===== src/rtl/dmem_arb_pkg.sv =====
// Shared definitions for the data-memory arbiter and the data memory:
// FSM state encoding, requester port ids and load/store size codes.
package dmem_arb_pkg;

  typedef enum logic {
    ARB  = 1'b0,
    LOCK = 1'b1
  } arb_state_t;

  // Requester ids; also the bit positions inside 2-bit req/gnt vectors.
  localparam logic PORT_C = 1'b0;
  localparam logic PORT_D = 1'b1;

  // funct3 size/sign codes understood by the data memory.
  localparam logic [2:0] LB  = 3'b000;
  localparam logic [2:0] LH  = 3'b001;
  localparam logic [2:0] LW  = 3'b010;
  localparam logic [2:0] LBU = 3'b100;
  localparam logic [2:0] LHU = 3'b101;
  localparam logic [2:0] SB  = 3'b000;
  localparam logic [2:0] SH  = 3'b001;
  localparam logic [2:0] SW  = 3'b010;

endpackage


===== src/rtl/dmem_arbiter_rr_arb2.sv =====
// Two-input round-robin picker: a lone requester always wins; on a
// conflict the port that did not win last time is chosen.
module rr_arb2
  import dmem_arb_pkg::*;
(
  input  logic [1:0] i_req,
  input  logic       i_last,
  output logic [1:0] o_gnt
);

  assign o_gnt[PORT_C] = i_req[PORT_C] & (~i_req[PORT_D] | (i_last == PORT_D));
  assign o_gnt[PORT_D] = i_req[PORT_D] & (~i_req[PORT_C] | (i_last == PORT_C));

endmodule


===== src/rtl/dmem_arbiter.sv =====
// Data-memory arbiter between the core load/store path (C) and a debug /
// loader master (D). Round-robin grant, bounded debug lock, read-return
// tagging. Optional build macro DMEM_ARB_STATS_EN adds conflict_cnt.
module dmem_arbiter
  import dmem_arb_pkg::*;
#(
  parameter int AW       = 32,
  parameter int DW       = 32,
  parameter int MAX_LOCK = 16
) (
  input  logic          clk,
  input  logic          reset,
  input  logic          core_req,
  input  logic          core_we,
  input  logic [AW-1:0] core_addr,
  input  logic [DW-1:0] core_wdata,
  input  logic [2:0]    core_funct3,
  output logic          core_gnt,
  output logic          core_stall,
  output logic          core_rvalid,
  output logic [DW-1:0] core_rdata,
  input  logic          dbg_req,
  input  logic          dbg_we,
  input  logic [AW-1:0] dbg_addr,
  input  logic [DW-1:0] dbg_wdata,
  input  logic [2:0]    dbg_funct3,
  input  logic          dbg_lock,
  output logic          dbg_gnt,
  output logic          dbg_rvalid,
  output logic [DW-1:0] dbg_rdata,
  output logic          mem_en,
  output logic          mem_we,
  output logic [AW-1:0] mem_addr,
  output logic [DW-1:0] mem_wdata,
  output logic [2:0]    mem_funct3,
  input  logic [DW-1:0] mem_rdata,
  output logic          lock_broken
`ifdef DMEM_ARB_STATS_EN
  ,
  output logic [15:0]   conflict_cnt
`endif
);

  arb_state_t r_state, w_state_nxt;
  logic       r_last_grant, w_last_nxt;
  logic [7:0] r_lock_cnt, w_lock_cnt_nxt;
  logic       r_lock_armed, w_lock_armed_nxt;
  logic       r_lock_broken, w_break;
  logic       r_rd_tag_valid, r_rd_tag;
  logic [1:0] w_req, w_pick;
  logic       w_core_gnt, w_dbg_gnt;

  // Under lock the core is simply hidden from the picker.
  assign w_req = {dbg_req, core_req & (r_state == ARB)};

  rr_arb2 u_rr (
    .i_req  (w_req),
    .i_last (r_last_grant),
    .o_gnt  (w_pick)
  );

  assign w_core_gnt = w_pick[PORT_C] & ~reset;
  assign w_dbg_gnt  = w_pick[PORT_D] & ~reset;
  assign core_gnt   = w_core_gnt;
  assign dbg_gnt    = w_dbg_gnt;
  assign core_stall = core_req & ~w_core_gnt;
  assign mem_en     = w_core_gnt | w_dbg_gnt;

  // Next-state logic for the ARB/LOCK FSM, lock counter and round-robin history.
  always_comb begin
    // NOTE: every signal gets a default first so no path leaves it unassigned (no latch).
    w_state_nxt      = r_state;
    w_last_nxt       = r_last_grant;
    w_lock_cnt_nxt   = r_lock_cnt;
    w_lock_armed_nxt = r_lock_armed | ~dbg_lock;
    w_break          = 1'b0;
    case (r_state)
      ARB: begin
        w_lock_cnt_nxt = '0;
        if (w_core_gnt) w_last_nxt = PORT_C;
        if (w_dbg_gnt)  w_last_nxt = PORT_D;
        if (w_dbg_gnt && dbg_lock && r_lock_armed) begin
          w_state_nxt    = LOCK;
          w_lock_cnt_nxt = 8'd1;
        end
      end
      LOCK: begin
        // Leaving LOCK always hands the next conflict to the core.
        w_last_nxt     = PORT_D;
        w_lock_cnt_nxt = (r_lock_cnt == 8'hFF) ? r_lock_cnt : r_lock_cnt + 8'd1;
        if (!dbg_lock) begin
          w_state_nxt = ARB;
        end else if (r_lock_cnt == 8'(MAX_LOCK)) begin
          w_state_nxt      = ARB;
          w_break          = 1'b1;
          w_lock_armed_nxt = 1'b0;
        end
      end
      default: w_state_nxt = ARB;
    endcase
  end

  // State registers; last_grant resets to D so the core wins the first conflict.
  always_ff @(posedge clk or posedge reset) begin
    if (reset) begin
      // NOTE: sequential state uses non-blocking assignments so all registers update together.
      r_state        <= ARB;
      r_last_grant   <= PORT_D;
      r_lock_cnt     <= '0;
      r_lock_armed   <= 1'b1;
      r_lock_broken  <= 1'b0;
      r_rd_tag_valid <= 1'b0;
      r_rd_tag       <= PORT_C;
    end else begin
      r_state        <= w_state_nxt;
      r_last_grant   <= w_last_nxt;
      r_lock_cnt     <= w_lock_cnt_nxt;
      r_lock_armed   <= w_lock_armed_nxt;
      r_lock_broken  <= w_break;
      r_rd_tag_valid <= (w_core_gnt & ~core_we) | (w_dbg_gnt & ~dbg_we);
      r_rd_tag       <= w_dbg_gnt ? PORT_D : PORT_C;
    end
  end

  assign lock_broken = r_lock_broken;

  // Memory request mux from the granted port; idle bus drives zeros.
  always_comb begin
    mem_we     = 1'b0;
    mem_addr   = '0;
    mem_wdata  = '0;
    mem_funct3 = '0;
    if (w_core_gnt) begin
      mem_we     = core_we;
      mem_addr   = core_addr;
      mem_wdata  = core_wdata;
      mem_funct3 = core_funct3;
    end else if (w_dbg_gnt) begin
      mem_we     = dbg_we;
      mem_addr   = dbg_addr;
      mem_wdata  = dbg_wdata;
      mem_funct3 = dbg_funct3;
    end
  end

  assign core_rvalid = r_rd_tag_valid & (r_rd_tag == PORT_C);
  assign dbg_rvalid  = r_rd_tag_valid & (r_rd_tag == PORT_D);
  assign core_rdata  = core_rvalid ? mem_rdata : '0;
  assign dbg_rdata   = dbg_rvalid  ? mem_rdata : '0;

`ifdef DMEM_ARB_STATS_EN
  logic [15:0] r_conflict_cnt;

  // Saturating count of cycles the core waited for the memory.
  always_ff @(posedge clk or posedge reset) begin
    if (reset)                                   r_conflict_cnt <= '0;
    else if (core_stall && r_conflict_cnt != '1) r_conflict_cnt <= r_conflict_cnt + 16'd1;
  end

  assign conflict_cnt = r_conflict_cnt;
`endif

endmodule


===== config.mk =====
export PLATFORM = ihp-sg13g2
export DESIGN_NAME = dmem_arbiter
export DESIGN_NICKNAME = d
export VERILOG_FILES = /design/src/rtl/dmem_arb_pkg.sv /design/src/rtl/dmem_arbiter_rr_arb2.sv /design/src/rtl/dmem_arbiter.sv
export SDC_FILE = /design/constraint.sdc
export NUM_CORES = 1
export LEC_CHECK = 0
export BUFFER_PORTS_ARGS = -buffer_cell sg13g2_buf_1
export CAP_MARGIN = 25
export CORE_AREA = 24 24 111 135
export DETAILED_ROUTE_END_ITERATION = 7
export DIE_AREA = 0 0 135 159
export PLACE_DENSITY = 0.85
export SETUP_SLACK_MARGIN = 0.3
export SYNTH_ARGS = -nofsm -noshare
export SYNTH_HDL_FRONTEND = slang
export SYNTH_SLANG_ARGS = --single-unit

===== constraint.sdc =====
create_clock -name clk -period 2.2 [get_ports clk]
set_input_delay 0 -clock clk [delete_from_list [all_inputs] [get_ports clk]]
set_output_delay 0 -clock clk [all_outputs]
set_load 0.01 [all_outputs]

===== ihp-sg13g2_excerpts/config.mk =====
# Some lines of ihp-sg13g2/config.mk
# The design's config.mk overrides what is set with ?=.
export DONT_USE_CELLS += \
sg13g2_lgcp_1 \
sg13g2_sighold \
sg13g2_slgcp_1 \
sg13g2_dfrbp_2
export IO_PLACER_V ?= Metal2
export IO_PLACER_H ?= Metal3
export MIN_ROUTING_LAYER    ?= Metal2
export MAX_ROUTING_LAYER    ?= Metal5

===== ihp-sg13g2_excerpts/tech.lef =====
# Some lines of ihp-sg13g2/lef/sg13g2_tech.lef
LAYER Metal1
  TYPE ROUTING ;
  DIRECTION HORIZONTAL ;
  PITCH 0.42 ;
  WIDTH 0.16 ;
END Metal1
LAYER Metal2
  TYPE ROUTING ;
  DIRECTION VERTICAL ;
  PITCH 0.48 ;
  WIDTH 0.20 ;
END Metal2
LAYER Metal3
  TYPE ROUTING ;
  DIRECTION HORIZONTAL ;
  PITCH 0.42 ;
  WIDTH 0.20 ;
END Metal3
LAYER Metal4
  TYPE ROUTING ;
  DIRECTION VERTICAL ;
  PITCH 0.48 ;
  WIDTH 0.20 ;
END Metal4
LAYER Metal5
  TYPE ROUTING ;
  DIRECTION HORIZONTAL ;
  PITCH 0.42 ;
  WIDTH 0.20 ;
END Metal5
# Some lines of ihp-sg13g2/lef/sg13g2_stdcell.lef
SITE CoreSite
  CLASS CORE ;
  SIZE 0.48 BY 3.78 ;
END CoreSite

===== ihp-sg13g2_excerpts/setRC.tcl =====
# Some lines of ihp-sg13g2/setRC.tcl
# Resistance in kohm and capacitance in pF, per um of wire. Final timing uses extracted values instead.
set_layer_rc -layer Metal2 -resistance 2.53519E-03 -capacitance 1.69121E-04
set_layer_rc -layer Metal3 -resistance 1.54329E-03 -capacitance 1.82832E-04
set_layer_rc -layer Metal4 -resistance 6.31424E-04 -capacitance 1.66454E-04
set_layer_rc -layer Metal5 -resistance 6.84051E-04 -capacitance 8.57431E-05
set_wire_rc -signal -resistance 2.07259E-03 -capacitance 1.73072E-04
set_wire_rc -clock -resistance 2.48603E-03 -capacitance 1.44812E-04

===== ihp-sg13g2_excerpts/cells.lib =====
/* An excerpt, not the whole library; the values are those that the flow read. Cells: for some kinds
   of gate, the type with the most total area after synthesis (run 1). Some cells of the worst setup
   path after layout (run 1) are included. Some of that path's arcs have their delay table, in full.
   Other cells, attributes and tables are omitted. */
/* ihp-sg13g2/lib/sg13g2_stdcell_typ_1p20V_25C.lib */
library (sg13g2_stdcell_typ_1p20V_25C) {
  delay_model : table_lookup;
  capacitive_load_unit (1,pf);
  leakage_power_unit : "1pW";
  time_unit : "1ns";
  voltage_unit : "1V";
  input_threshold_pct_fall : 50;
  input_threshold_pct_rise : 50;
  nom_temperature : 25;
  nom_voltage : 1.2;
  output_threshold_pct_fall : 50;
  output_threshold_pct_rise : 50;
  slew_lower_threshold_pct_fall : 20;
  slew_lower_threshold_pct_rise : 20;
  slew_upper_threshold_pct_fall : 80;
  slew_upper_threshold_pct_rise : 80;
  operating_conditions (sg13g2_stdcell_typ_1p20V_25C) {
    process : 1;
    temperature : 25;
    voltage : 1.2;
  }
  lu_table_template (TIMING_DELAY_7x7ds1) {
    variable_1 : input_net_transition;
    variable_2 : total_output_net_capacitance;
  }
  cell (sg13g2_a22oi_1) {
    area : 10.8486;
    cell_leakage_power : 138.865;
    pin (Y) {
      direction : "output";
      function : "!((A1*A2)+(B1*B2))";
    }
    pin (A1) {
      direction : "input";
      capacitance : 0.00310361;
    }
    pin (A2) {
      direction : "input";
      capacitance : 0.00309569;
    }
    pin (B1) {
      direction : "input";
      capacitance : 0.00303787;
    }
    pin (B2) {
      direction : "input";
      capacitance : 0.00301539;
    }
  }
  cell (sg13g2_and2_1) {
    area : 9.072;
    cell_leakage_power : 137.61;
    pin (X) {
      direction : "output";
      function : "(A*B)";
    }
    pin (A) {
      direction : "input";
      capacitance : 0.00254256;
    }
    pin (B) {
      direction : "input";
      capacitance : 0.00253612;
    }
  }
  cell (sg13g2_dfrbpq_1) {
    area : 48.9888;
    cell_leakage_power : 510.516;
    pin (Q) {
      direction : "output";
      function : "IQ";
      timing () {
        related_pin : "CLK";
        timing_sense : non_unate;
        timing_type : rising_edge;
        cell_rise (TIMING_DELAY_7x7ds1) {
          index_1 ("0.0186, 0.0966, 0.174, 0.3294, 0.6408, 1.263, 2.5074");
          index_2 ("0.001, 0.0234, 0.039, 0.0648, 0.108, 0.18, 0.3");
          values ( \
            "0.156312, 0.221556, 0.264872, 0.336742, 0.456284, 0.655461, 0.98727", \
            "0.193883, 0.259702, 0.303134, 0.374646, 0.494267, 0.693571, 1.02603", \
            "0.219552, 0.28525, 0.328671, 0.400172, 0.519756, 0.718981, 1.05283", \
            "0.258003, 0.323679, 0.367198, 0.438686, 0.558207, 0.75734, 1.0894", \
            "0.313349, 0.378983, 0.422406, 0.494019, 0.613563, 0.812697, 1.14462", \
            "0.389671, 0.455303, 0.498808, 0.570266, 0.689911, 0.889149, 1.22102", \
            "0.492522, 0.55849, 0.601935, 0.673454, 0.793027, 0.992345, 1.32417" \
          );
        }
      }
    }
    pin (CLK) {
      direction : "input";
      capacitance : 0.00276968;
    }
    pin (D) {
      direction : "input";
      capacitance : 0.00141962;
    }
    pin (RESET_B) {
      direction : "input";
      capacitance : 0.00508666;
    }
    ff (IQ,IQN) {
      clear : "RESET_B'";
      clocked_on : "CLK";
      next_state : "D";
    }
  }
  cell (sg13g2_nor2b_1) {
    area : 9.072;
    pin (Y) {
      direction : "output";
      function : "!(A+!B_N)";
      timing () {
        related_pin : "A";
        timing_sense : negative_unate;
        timing_type : combinational;
        cell_fall (TIMING_DELAY_7x7ds1) {
          index_1 ("0.0186, 0.0966, 0.174, 0.3294, 0.6408, 1.263, 2.5074");
          index_2 ("0.001, 0.0234, 0.039, 0.0648, 0.108, 0.18, 0.3");
          values ( \
            "0.0218649, 0.0737125, 0.108211, 0.165156, 0.260477, 0.419347, 0.684112", \
            "0.0430792, 0.119788, 0.157283, 0.215415, 0.310776, 0.469645, 0.734273", \
            "0.0544813, 0.15415, 0.198173, 0.261727, 0.359744, 0.518857, 0.783385", \
            "0.0687593, 0.205549, 0.262289, 0.339516, 0.449647, 0.615229, 0.880707", \
            "0.0872191, 0.280762, 0.358065, 0.460062, 0.597672, 0.79008, 1.07372", \
            "0.108967, 0.384378, 0.495463, 0.635317, 0.822715, 1.06855, 1.40809", \
            "0.130693, 0.515384, 0.677396, 0.882971, 1.1426, 1.48354, 1.92662" \
          );
        }
      }
    }
    pin (A) {
      direction : "input";
      capacitance : 0.00292348;
    }
    pin (B_N) {
      direction : "input";
      capacitance : 0.00226593;
    }
  }
}

* After elaboration in Yosys (flattened, before gate mapping)
Cells that the tools add are included.
** Storage, ports and cells
- Logic and storage cells :: 66
- Input port bits :: 173
- Output and inout port bits :: 139
- Register bits after elaboration :: 14
** Operators by class
- Mux-type cells :: 27
- Reductions and logical operators :: 2
- Bitwise logic cells :: 25
- Equality and inequality tests :: 4
- Add/sub/neg operators :: 1
** Operator list (number)
- 2-to-1 mux 32 bit :: 6
- case mux 8 bit (2 select lines) :: 1
- 2-to-1 mux 1 bit :: 15
- bitwise AND 1 bit :: 10
- NOT 1 bit :: 10
- adder 8 x 1 -> 8 bit (second input constant) :: 1
- equality test 8 x 5 -> 1 bit (second input constant) :: 1
- equality test 8 bit (second input constant) :: 1
- 2-to-1 mux 8 bit :: 1
- 2-to-1 mux 3 bit :: 2
- OR 1 bit :: 5
- case mux 1 bit (2 select lines) :: 2
- inequality test 3 bit (second input constant) :: 1
- logical AND 1 bit :: 2
- inequality test 2 bit (second input constant) :: 1

* Longest topological paths before layout
Gate-level depths: netlist (run 1).
- Word-level depth :: 10
- Gate-level depth with buffers :: 6

* Hierarchy
A second synthesis (run 1) with hierarchy kept.
** Second synthesis, totals
- Cells, all modules :: 300
- Area total of the unflattened synthesis :: 3559.8 um2
** By module, submodules not included
- dmem_arbiter :: sequential area each 685.8 um2, area an instance 3527.2 um2, times used 1, cells each 296
- rr_arb2 :: sequential area each 0.0 um2, area an instance 32.7 um2, times used 1, cells each 4

* Worst setup path after synthesis (run 1)
Ideal clock, no wire load.
- Kind :: reg2reg
- Start point :: register r_lock_cnt[1]
- End point :: register r_lock_cnt[1]
- Setup time :: 114 ps
- Clock period less this slack :: 910 ps
- Arrival :: 797 ps
- Stages on the path, launching flop included :: 6
- Path buffers :: 1
- Path slack :: 1290 ps
- Cells stage by stage :: dfrbpq_1 and4_1 buf_8 nand4_1 a21o_1 inv_2
** Between the ends
- Word-level cells in the longest chain between the ends :: 3
** RTL lines
- from (decl) :: line dmem_arbiter.sv:46 : logic [7:0] r_lock_cnt, w_lock_cnt_nxt;
- from (signal assigned) :: line dmem_arbiter.sv:117 : r_lock_cnt <= w_lock_cnt_nxt;
- adder 8 x 1 -> 8 bit :: line dmem_arbiter.sv:90 : w_lock_cnt_nxt = (r_lock_cnt == 8'hFF) ? r_lock_cnt : r_lock_cnt + 8'd1;
- 2-to-1 mux 8 bit :: line dmem_arbiter.sv:90
- case mux 8 bit (2 select lines) :: line dmem_arbiter.sv:77 : case (r_state)
Parallel ways exist; a longest one is shown, timed or not. The select of a mux whose other input is x is not followed.
A chain may end at the register's enable or synchronous reset.

* Final worst setup path (run 1)
- Start point :: register r_state
- End point :: output port mem_addr[1]
** Between the ends
- Word-level cells in the longest chain between the ends :: 8
** RTL lines
- from (decl) :: line dmem_arbiter.sv:44 : arb_state_t r_state, w_state_nxt;
- from (signal assigned) :: line dmem_arbiter.sv:115 : r_state <= w_state_nxt;
- NOT 1 bit *
- bitwise AND 1 bit * :: line dmem_arbiter.sv:54 : assign w_req = {dbg_req, core_req & (r_state == ARB)};
- NOT 1 bit :: line dmem_arbiter_rr_arb2.sv:12 : assign o_gnt[PORT_D] = i_req[PORT_D] & (~i_req[PORT_C] | (i_last == PORT_C));
- OR 1 bit :: line dmem_arbiter_rr_arb2.sv:12
- bitwise AND 1 bit :: line dmem_arbiter_rr_arb2.sv:12
- bitwise AND 1 bit :: line dmem_arbiter.sv:63 : assign w_dbg_gnt = w_pick[PORT_D] & ~reset;
- 2-to-1 mux 32 bit :: line dmem_arbiter.sv:138 : end else if (w_dbg_gnt) begin
- 2-to-1 mux 32 bit * :: line dmem_arbiter.sv:133 : if (w_core_gnt) begin
- to (decl) :: line dmem_arbiter.sv:33 : output logic [AW-1:0] mem_addr,
Every way passes the cells marked *; elsewhere a longest branch is shown, timed or not.

* Cells and area after synthesis (run 1), for the excerpt's cell types
** Cells by type
- a22oi_1 :: number 69, total area 748.6 um2
- dfrbpq_1 :: number 14, total area 685.8 um2
- and2_1 :: number 68, total area 616.9 um2
- nor2b_1 :: number 7, total area 63.5 um2
- types not in the excerpt (19) :: number 141, total area 1057.8 um2
- total :: number 299, total area 3172.6 um2

* Cell delays on the worst setup path of the routed design (run 1)
Extracted parasitics: loads include the wires, and delays are computed at the effective capacitance, not at the whole load.
** Start of the path
- Kind :: reg2out
- Clock arrival at the launching flip-flop :: 0.1736 ns
** Arcs
- dfrbpq_1 :: timing arc CLK -> Q, edge in and out rise -> rise, input wire delay 0.0000 ns, input slew 0.0444 ns, output load 0.0281 pF, cell delay 0.2469 ns
- nor2b_1 :: timing arc A -> Y, edge in and out rise -> fall, input wire delay 0.0005 ns, input slew 0.1197 ns, output load 0.0085 pF, cell delay 0.0743 ns
- a21oi_1 :: timing arc A2 -> Y, edge in and out fall -> rise, input wire delay 0.0001 ns, input slew 0.0506 ns, output load 0.0229 pF, cell delay 0.1967 ns
- buf_1 :: timing arc A -> X, edge in and out rise -> rise, input wire delay 0.0002 ns, input slew 0.2102 ns, output load 0.0233 pF, cell delay 0.1776 ns
- buf_1 :: timing arc A -> X, edge in and out rise -> rise, input wire delay 0.0005 ns, input slew 0.1024 ns, output load 0.0309 pF, cell delay 0.1716 ns
- buf_1 :: timing arc A -> X, edge in and out rise -> rise, input wire delay 0.0004 ns, input slew 0.1318 ns, output load 0.0342 pF, cell delay 0.1891 ns
- a22oi_1 :: timing arc A2 -> Y, edge in and out rise -> fall, input wire delay 0.0004 ns, input slew 0.1454 ns, output load 0.0037 pF, cell delay 0.1049 ns
- inv_1 :: timing arc A -> Y, edge in and out fall -> rise, input wire delay 0.0000 ns, input slew 0.0616 ns, output load 0.0052 pF, cell delay 0.0458 ns
- buf_1 :: timing arc A -> X, edge in and out rise -> rise, input wire delay 0.0001 ns, input slew 0.0365 ns, output load 0.0164 pF, cell delay 0.1023 ns
** End of the path
- Arrival :: 1.4852 ns
- Data required time :: 2.2000 ns
- Path slack :: 0.7148 ns

==> results.cfg, run 1 <==
[timing]
finalClockSkew_ns = 0.00899
setup_tns_ns = 0
finalHoldViolCount = 0
slew_headroom_pct = 90.8
worst_pin_slew_ns = 0.231
fin_crit_ns = 1.49
timing.fmax_mhz = 673
drv_fanout = 0
setup_viol = 0
slew_violations = 0
rsz0062_at_grt = no
min_period_over_period_pct = 67.5

[logic_synthesis]
syn_area_per_cell_um2 = 10.6
ys_seq_area_share_pct = 21.6
synthCells = 299
syn_area_um2 = 3180
yosysTopAreaCellShare_pct = 23.6
synth_seq_cells = 14
synth_cell_types = 23
synth_common_cells = inv_1, a22oi_1, and2_1
synth_area_leader_cell = a22oi_1
yosysWarnings = 1
syn_nets = 472
synth.area.top_cells = a22oi_1, dfrbpq_1, and2_1
ys.flop_type = dfrbpq_1
post-synth-top-count-cell = inv_1

[place]
port_buffers = 311
gp_congestion = 0.688
dp_hpwl_um = 17000

[setup_path]
criticalPathCategory = reg2out
crit_arrival_ns = 1.49
setup.worst_path.end = mem_addr[1]
rr_startpoint = r_state
crit_path_max_fanout = 8
startpoint_type = flop
cp-startpoint = r_state
ff2ff_setup_slack_ns = 1.11
r2r_cells = 6
worstReg2RegEnd = r_rd_tag_valid
cp-end-kind = output port
critPathRequiredTime_ns = 2.20

[global_route]
grt_pass1_vias = 3082
grt_max_degree = 9
grt_pass1_wl_um = 25400
grt-ovfl-total = 0
antenna_found_initial = 0
track_usage_pct = 11.0

[finish]
nets = 796
n_antenna_cell = 0
area_growth_pct = 72.0
drive_above_1_share_pct = 0.644

[power]
p_per_area_nw_per_um2 = 150
peakVddDrop_uv = 4160
p_leak_nw = 258
power_w = 0.000821

[run]
cap_violations = 0

[floorplan]
n_tap_cell = 0
num_rows = 28
start_util_pct = 34.5
dieArea_um2 = 21500
io_pins = 312
die_y_um = 159
coreArea_um2 = 9200
chipWidth_um = 135

[cts]
h-tree-depth = 1
root_buffer = buf_4
cts_tree = built
cts_max_path_buffers = 2
clk_pin_slew_worst_paths_ns = 0.04
clk_latency_ns = 0.18
cts.sinks = 14
cts_buffers = 3

[drt]
drtIter0Drc = 215
firstDrtPassIters = 4
ant_nets = 0
wl_metal4_um = 843
highest_layer = Metal4
detail_route.vias_per_cell = 5.11
wirelength_um = 18200
routed_wire_length_per_instance_um = 29.2
drc = 0
num_vias = 3172
wl_metal2_um = 7420
wl_metal3_um = 9890

[worst_hold_path]
hp-class = in2reg
whs_path_depth = 2

[run_status]
status = completed
-- stage by stage --
step           utilization [%]  cells  hold WS (ns)  instance area, um2  setup WS [ns]
6_report                  59.4    621        0.0168                5460          0.715
5_1_grt                   59.4    621        0.0279                5460          0.575
4_1_cts                   59.4    621        0.0225                5460          0.721
3_5_place_dp              58.7    617         0.180                5400          0.921
3_3_place_gp              58.7    617         0.180                5400          0.999
2_1_floorplan                -    299        0.0707                3180           1.29
-- worst min path at each step --
stage	slack (ns)	end	startpoint
after detailed placement	0.18	r_rd_tag_valid	core_we
after floorplan	0.07	core_rdata[0]	mem_rdata[0]
after global placement	0.18	r_rd_tag_valid	core_we
after global routing	0.03	r_lock_armed	dbg_lock
after CTS	0.02	lock_broken	dbg_lock
final	0.02	lock_broken	dbg_lock
-- layer usage --
layer	GRT usage [%]	vias up
Metal3	20.1	137
Metal4	0.270	0
Metal1	-	1627
Metal2	24.1	1408
Metal5	0	-
-- sequential cells by signal, indices dropped and copies added, names as in the netlist --
| name | cells |
|---|---|
| r_last_grant | 1 |
| r_rd_tag | 1 |
| lock_broken | 1 |
| r_lock_armed | 1 |
| r_lock_cnt | 8 |
| r_rd_tag_valid | 1 |
| r_state | 1 |
-- cell families after synthesis --
group,share of synthesized area (%)
XOR/XNOR,0.458
AO/OA/AOI/OAI,27.7
buffers and inverters,21.6
flip-flops,21.6
AND/OR/NAND/NOR,28.7
-- where the power goes --
group,internal (W),switching [W]
combinational,0.000152,0.000202
sequential,0.000356,0.00000637
clock,0.0000504,0.0000544
-- layout make-up --
cell class	count	area [um2]
fillers	530	3730
repair buffers	344	2510
multi-input cells	183	1810
flip-flops and latches	14	686
inverters	77	421
clock buffers	3	43.5
-- placed cells by master, fill, tap and decap left out, types with 2 or more instances in the layout --
master	count
buf_1	343
inv_1	76
a22oi_1	69
and2_1	68
dfrbpq_1	14
a21oi_1	9
nor2b_1	7
nor2_1	5
o21ai_1	4
nor3_1	4
and3_1	3
nand2b_1	3
nand3_1	3
buf_4	3
and4_1	2
nand2_1	2
-- critical path, cell delays in order (launching register included) --
cell and delay [ns]:
dfrbpq_1 0.25, nor2b_1 0.07, a21oi_1 0.20, buf_1 0.18
buf_1 0.17, buf_1 0.19, a22oi_1 0.10, inv_1 0.05
buf_1 0.10
-- timing repair --
item	CTS	global route
gates resized for setup	0	0
endpoints found under the setup margin	0	0
setup buffers	0	0
endpoints found under the hold margin	1	0
hold buffers	1	0
No activity file was read; power rests on OpenSTA's default activity.
==> run 2, diff against run 1 <==
--- a/config.mk
+++ b/config.mk
@@ -7,10 +7,10 @@
 export LEC_CHECK = 0
 export BUFFER_PORTS_ARGS = -buffer_cell sg13g2_buf_1
 export CAP_MARGIN = 25
-export CORE_AREA = 24 24 111 135
+export CORE_AREA = 24 24 119 145
 export DETAILED_ROUTE_END_ITERATION = 7
-export DIE_AREA = 0 0 135 159
-export PLACE_DENSITY = 0.85
+export DIE_AREA = 0 0 143 169
+export PLACE_DENSITY = 0.76
 export SETUP_SLACK_MARGIN = 0.3
 export SYNTH_ARGS = -nofsm -noshare
 export SYNTH_HDL_FRONTEND = slang
==> constraint.sdc (replaced) <==
create_clock -name clk -period 1.26 [get_ports clk]
set_input_delay 0 -clock clk [delete_from_list [all_inputs] [get_ports clk]]
set_output_delay 0 -clock clk [all_outputs]
set_load 0.01 [all_outputs]
==> results.cfg, run 2 (synthesis gave the netlist of run 1 again) <==
[setup_path]
critPathMostFrequentCell = buf_8
rr_startpoint = r_state
crit_path_max_fanout = 8
crit_arrival_ns = 1.08
path_buf_inv = 4
worstReg2RegEnd = r_lock_cnt[0]
r2r_cells = 7
cp-end-kind = output port
ff2ff_setup_slack_ns = 0.26
max_stage_delay_ns = 0.23
criticalPathCategory = reg2out
critPathRequiredTime_ns = 1.26
crit_slowest_cell = and3_2
crit_family = buffers and inverters
crit_path_cell_trace = nor2b_2, and3_2, buf_8, buf_8, a22oi_1, inv_1, buf_2
startpoint_type = flop

[run_status]
status = completed

[floorplan]
io_pins = 312
dieArea_um2 = 24200
coreArea_um2 = 11100
n_tap_cell = 0
die_y_um = 169
num_rows = 31
start_util_pct = 28.7
chipWidth_um = 143

[worst_hold_path]
hold_end = r_lock_armed
worstHoldStart = dbg_lock
whs_path_depth = 3
hp-class = in2reg

[drt]
detail_route.vias_per_cell = 5.12
drc = 0
routed_wire_length_per_instance_um = 29.3
wirelength_um = 18800
drtIter0Drc = 227
num_vias = 3276
firstDrtPassIters = 4
wl_metal3_um = 9870
wl_metal2_um = 8240
ant_nets = 0
wl_metal4_um = 654

[timing]
drv_fanout = 0
slew_headroom_pct = 91.5
hold_ws_ns = 0.0190
setup_viol = 0
setup_tns_ns = 0
min_period_over_period_pct = 85.9
slew_violations = 0
layout_setup_ws_ns = 0.178
finalHoldViolCount = 0
worst_pin_slew_ns = 0.212
rsz0062_at_grt = yes
fin_crit_ns = 1.08
timing.fmax_mhz = 924
finalClockSkew_ns = 0.00185

[global_route]
grt_pass1_vias = 3242
grt-ovfl-total = 0
antenna_found_initial = 0
grt_pass1_wl_um = 25300
grt_max_degree = 9
track_usage_pct = 9.77

[finish]
largest_reg_flops = 8
nets = 815
largest-register = r_lock_cnt
layout_common_cells = buf_1, buf_2, inv_1, a22oi_1, and2_1
final-instance-count-excl-fill = 640
area_growth_pct = 94.5
n_antenna_cell = 0
drive_above_1_share_pct = 18.0
layout_commonest_cell = buf_1

[place]
dp_hpwl_um = 16600
gp_congestion = 0.679
port_buffers = 311
dp_slack_ns = 0.146
place_inst = 622

[cts]
cts_max_path_buffers = 2
h-tree-depth = 1
root_buffer = buf_4
cts.sinks = 14
cts_buffers = 3
clk_pin_slew_worst_paths_ns = 0.05
cts_tree = built
clk_latency_ns = 0.17

[power]
power_w = 0.00160
p_leak_nw = 348
p_per_area_nw_per_um2 = 259
peakVddDrop_uv = 3250

[run]
cap_violations = 0
## run 2: cell types whose count changed in the layout (fill, tap and decap cells not counted), moves of 2 or more
cell      delta
nor2b_1      -2
buf_16       +2
a21oi_2      +2
buf_8       +19
buf_1       -81
dfrbpq_2     +2
buf_4        +2
a21oi_1      -2
nor2b_2      +2
buf_2       +77
dfrbpq_1     -2
## run 2: power breakdown
part           switching, W  internal [W]  total, W
Sequential        0.0000115      0.000624  0.000636
Combinational      0.000388      0.000404  0.000792
Clock             0.0000841     0.0000878  0.000172
Total              0.000484       0.00112   0.00160
## run 2: final cells by class
class,count,area [um2]
fillers,667,4910
multi-input cells,183,1830
repair buffers,363,3180
clock buffers,3,43.5
inverters,77,423
flip-flops and latches,14,689
## run 2: tightest hold or removal path, delay by kind of cell
| family | cells | cell delay, ns |
|---|---|---|
| buffers and inverters | 2 | 0.12 |
| AOI/OAI and AO/OA | 1 | 0.05 |
## run 2: timing repair
item                                    in CTS  in global routing
setup buffers                               10                  4
endpoints found under the hold margin        1                  0
hold buffers                                 1                  0
gates resized for setup                     96                 40
pin swaps                                   17                 30
endpoints found under the setup margin      98                116
## run 2: worst max-delay path by stage
| stage | start | endpoint | slack [ns] | cells after the start |
|---|---|---|---|---|
| after floorplan | r_lock_cnt[1] | r_lock_cnt[1] | 0.35 | 5 |
| after global placement | r_state | mem_addr[10] | 0.19 | 7 |
| after detailed placement | r_state | mem_addr[25] | 0.15 | 7 |
| after CTS | r_state | mem_addr[5] | 0.21 | 7 |
| after global routing | r_state | mem_wdata[16] | 0.12 | 7 |
| final | r_state | mem_wdata[15] | 0.18 | 7 |
## run 2: through the flow
step / cell area (um2) / utilization [%]
2_1_floorplan: 3180 / -
3_3_place_gp: 5470 / 49.3
3_5_place_dp: 5470 / 49.3
4_1_cts: 5930 / 53.5
5_1_grt: 6170 / 55.7
6_report: 6170 / 55.7
## run 2: layer usage
metal / up-vias / track usage (%) / part of all wire (%)
Metal4: 0 / 0.0947 / 3.5
Metal3: 120 / 17.5 / 53
Metal2: 1490 / 21.9 / 44
Metal5: - / 0 / 0
Metal1: 1666 / - / -
==> run 3, diff against run 2 <==
--- a/config.mk
+++ b/config.mk
@@ -8,6 +8,7 @@
 export BUFFER_PORTS_ARGS = -buffer_cell sg13g2_buf_1
 export CAP_MARGIN = 25
 export CORE_AREA = 24 24 119 145
+export CTS_BUF_LIST = sg13g2_buf_16
 export DETAILED_ROUTE_END_ITERATION = 7
 export DIE_AREA = 0 0 143 169
 export PLACE_DENSITY = 0.76
==> results.cfg, run 3 (synthesis gave the netlist of run 1 again) <==
[run_status]
status = completed

[power]
p_switching_w = 0.000501
peakVddDrop_uv = 6910
switching_share_pct = 27.0
p_clk_share_pct = 24.9
p_comb_share_pct = 40.9
p_int_w = 0.00136
p_leak_nw = 348
seq_power_share_pct = 34.3
p_per_area_nw_per_um2 = 302

[timing]
finalHoldViolCount = 0
rsz0062_at_grt = yes
slew_violations = 0
slew_headroom_pct = 91.4
drv_fanout = 0
finalClockSkew_ns = 0.000473
fin_crit_ns = 0.995
setup_viol = 0
hold_ws_ns = 0.0522
worst_pin_slew_ns = 0.216
setup_tns_ns = 0
timing.fmax_mhz = 1000
min_period_over_period_pct = 79.0

[global_route]
grt_max_degree = 9
grt_pass1_wl_um = 25000
grt_pass1_vias = 3198
grt-ovfl-total = 0
antenna_found_initial = 0
track_usage_pct = 9.66

[floorplan]
coreArea_um2 = 11100
start_util_pct = 28.7
num_rows = 31
dieArea_um2 = 24200
io_pins = 312
die_y_um = 169
n_tap_cell = 0
chipWidth_um = 143

[setup_path]
cp-end-kind = output port
startpoint_type = flop
critPathRequiredTime_ns = 1.26
crit_path_max_fanout = 8
criticalPathCategory = reg2out
crit_arrival_ns = 1.00

[cts]
cts_buffers = 3
cts.sinks = 14
holdBufCountCts = 0
h-tree-depth = 1
cts_max_path_buffers = 2
clk_pin_slew_worst_paths_ns = 0.02
root_buffer = buf_16
clk_latency_ns = 0.12
cts_tree = built

[finish]
layout_commonest_cell = buf_1
largest-register = r_lock_cnt
drive_above_1_share_pct = 14.9
largest_reg_flops = 8
multi_input_area_um2 = 1820
final.fill_count = 669
layout_common_cells = buf_1, inv_1, a22oi_1, and2_1, buf_2
area_growth_pct = 93.8
area.sequential_um2 = 688
nets = 812
n_antenna_cell = 0

[drt]
drtIter0Drc = 190
firstDrtPassIters = 4
drc = 0
wl_metal3_um = 9760
wirelength_um = 18300
highest_layer = Metal4
num_vias = 3235
detail_route.vias_per_cell = 5.08
wl_metal4_um = 574
wl_metal2_um = 7960
routed_wire_length_per_instance_um = 28.7
ant_nets = 0

[place]
port_buffers = 311
dp_hpwl_um = 16600
gp_congestion = 0.679

[run]
cap_violations = 0

[worst_hold_path]
hp-class = in2reg
run 3: layout make-up:
cell class | count | share of cell area [%]
Clock buffer | 3 | 2.21
Sequential cell | 14 | 11.2
Multi-Input combinational cell | 183 | 29.6
Inverter | 77 | 6.84
Timing Repair Buffer | 360 | 50.2
run 3: metrics by stage:
| stage | cell area [um2] | utilization [%] | total power [W] | worst slack [ns] | instances |
|---|---|---|---|---|---|
| 3_5_place_dp | 5470 | 49.3 | 0.00127 | 0.146 | 622 |
| 6_report | 6150 | 55.5 | 0.00186 | 0.265 | 637 |
| 4_1_cts | 5950 | 53.7 | 0.00181 | 0.276 | 634 |
| 5_1_grt | 6150 | 55.5 | 0.00195 | 0.199 | 637 |
| 2_1_floorplan | 3180 | - | 0.000934 | 0.350 | 299 |
| 3_3_place_gp | 5470 | 49.3 | 0.00125 | 0.187 | 622 |
run 3: power by group through the flow:
stage,Clock (W),Combinational [W],Sequential (W)
after floorplan,0,0.000295,0.000638
after CTS,0.000468,0.000709,0.000636
final,0.000462,0.000760,0.000637
after detailed placement,0,0.000625,0.000641
after global routing,0.000482,0.000828,0.000639
after global placement,0,0.000610,0.000641
run 3: worst max-delay path, cell delays in order (launching register included):
cell	delay (ns)
dfrbpq_2	0.18
nor2b_2	0.06
and3_2	0.23
buf_8	0.13
buf_8	0.08
a22oi_1	0.06
inv_1	0.04
buf_2	0.09
run 3: per-layer routing:
layer   vias up  track usage (%)
Metal5        -                0
Metal4        0                0
Metal3      119             17.4
Metal2     1453             21.6
Metal1     1663                -
run 3: path summary, 6_finish.rpt:
kind / endpoint / cells after the start / startpoint / slack, ns
worst max-delay path: mem_addr[24] / 7 / r_state / 0.26
worst min-delay path: r_rd_tag_valid / 2 / core_we / 0.05
worst max register to register: r_lock_cnt[0] / 6 / r_last_grant / 0.32
worst min register to register: r_lock_armed / 2 / r_lock_armed / 0.33
max in group asynchronous: r_rd_tag / 4 / reset / 0.67
min in group asynchronous: r_state / 3 / reset / 0.33
run 3: timing repair:
item / in CTS / in global routing
pin swaps: 4 / 28
gates resized for setup: 79 / 34
setup buffers: 9 / 3
endpoints found under the setup margin: 77 / 99
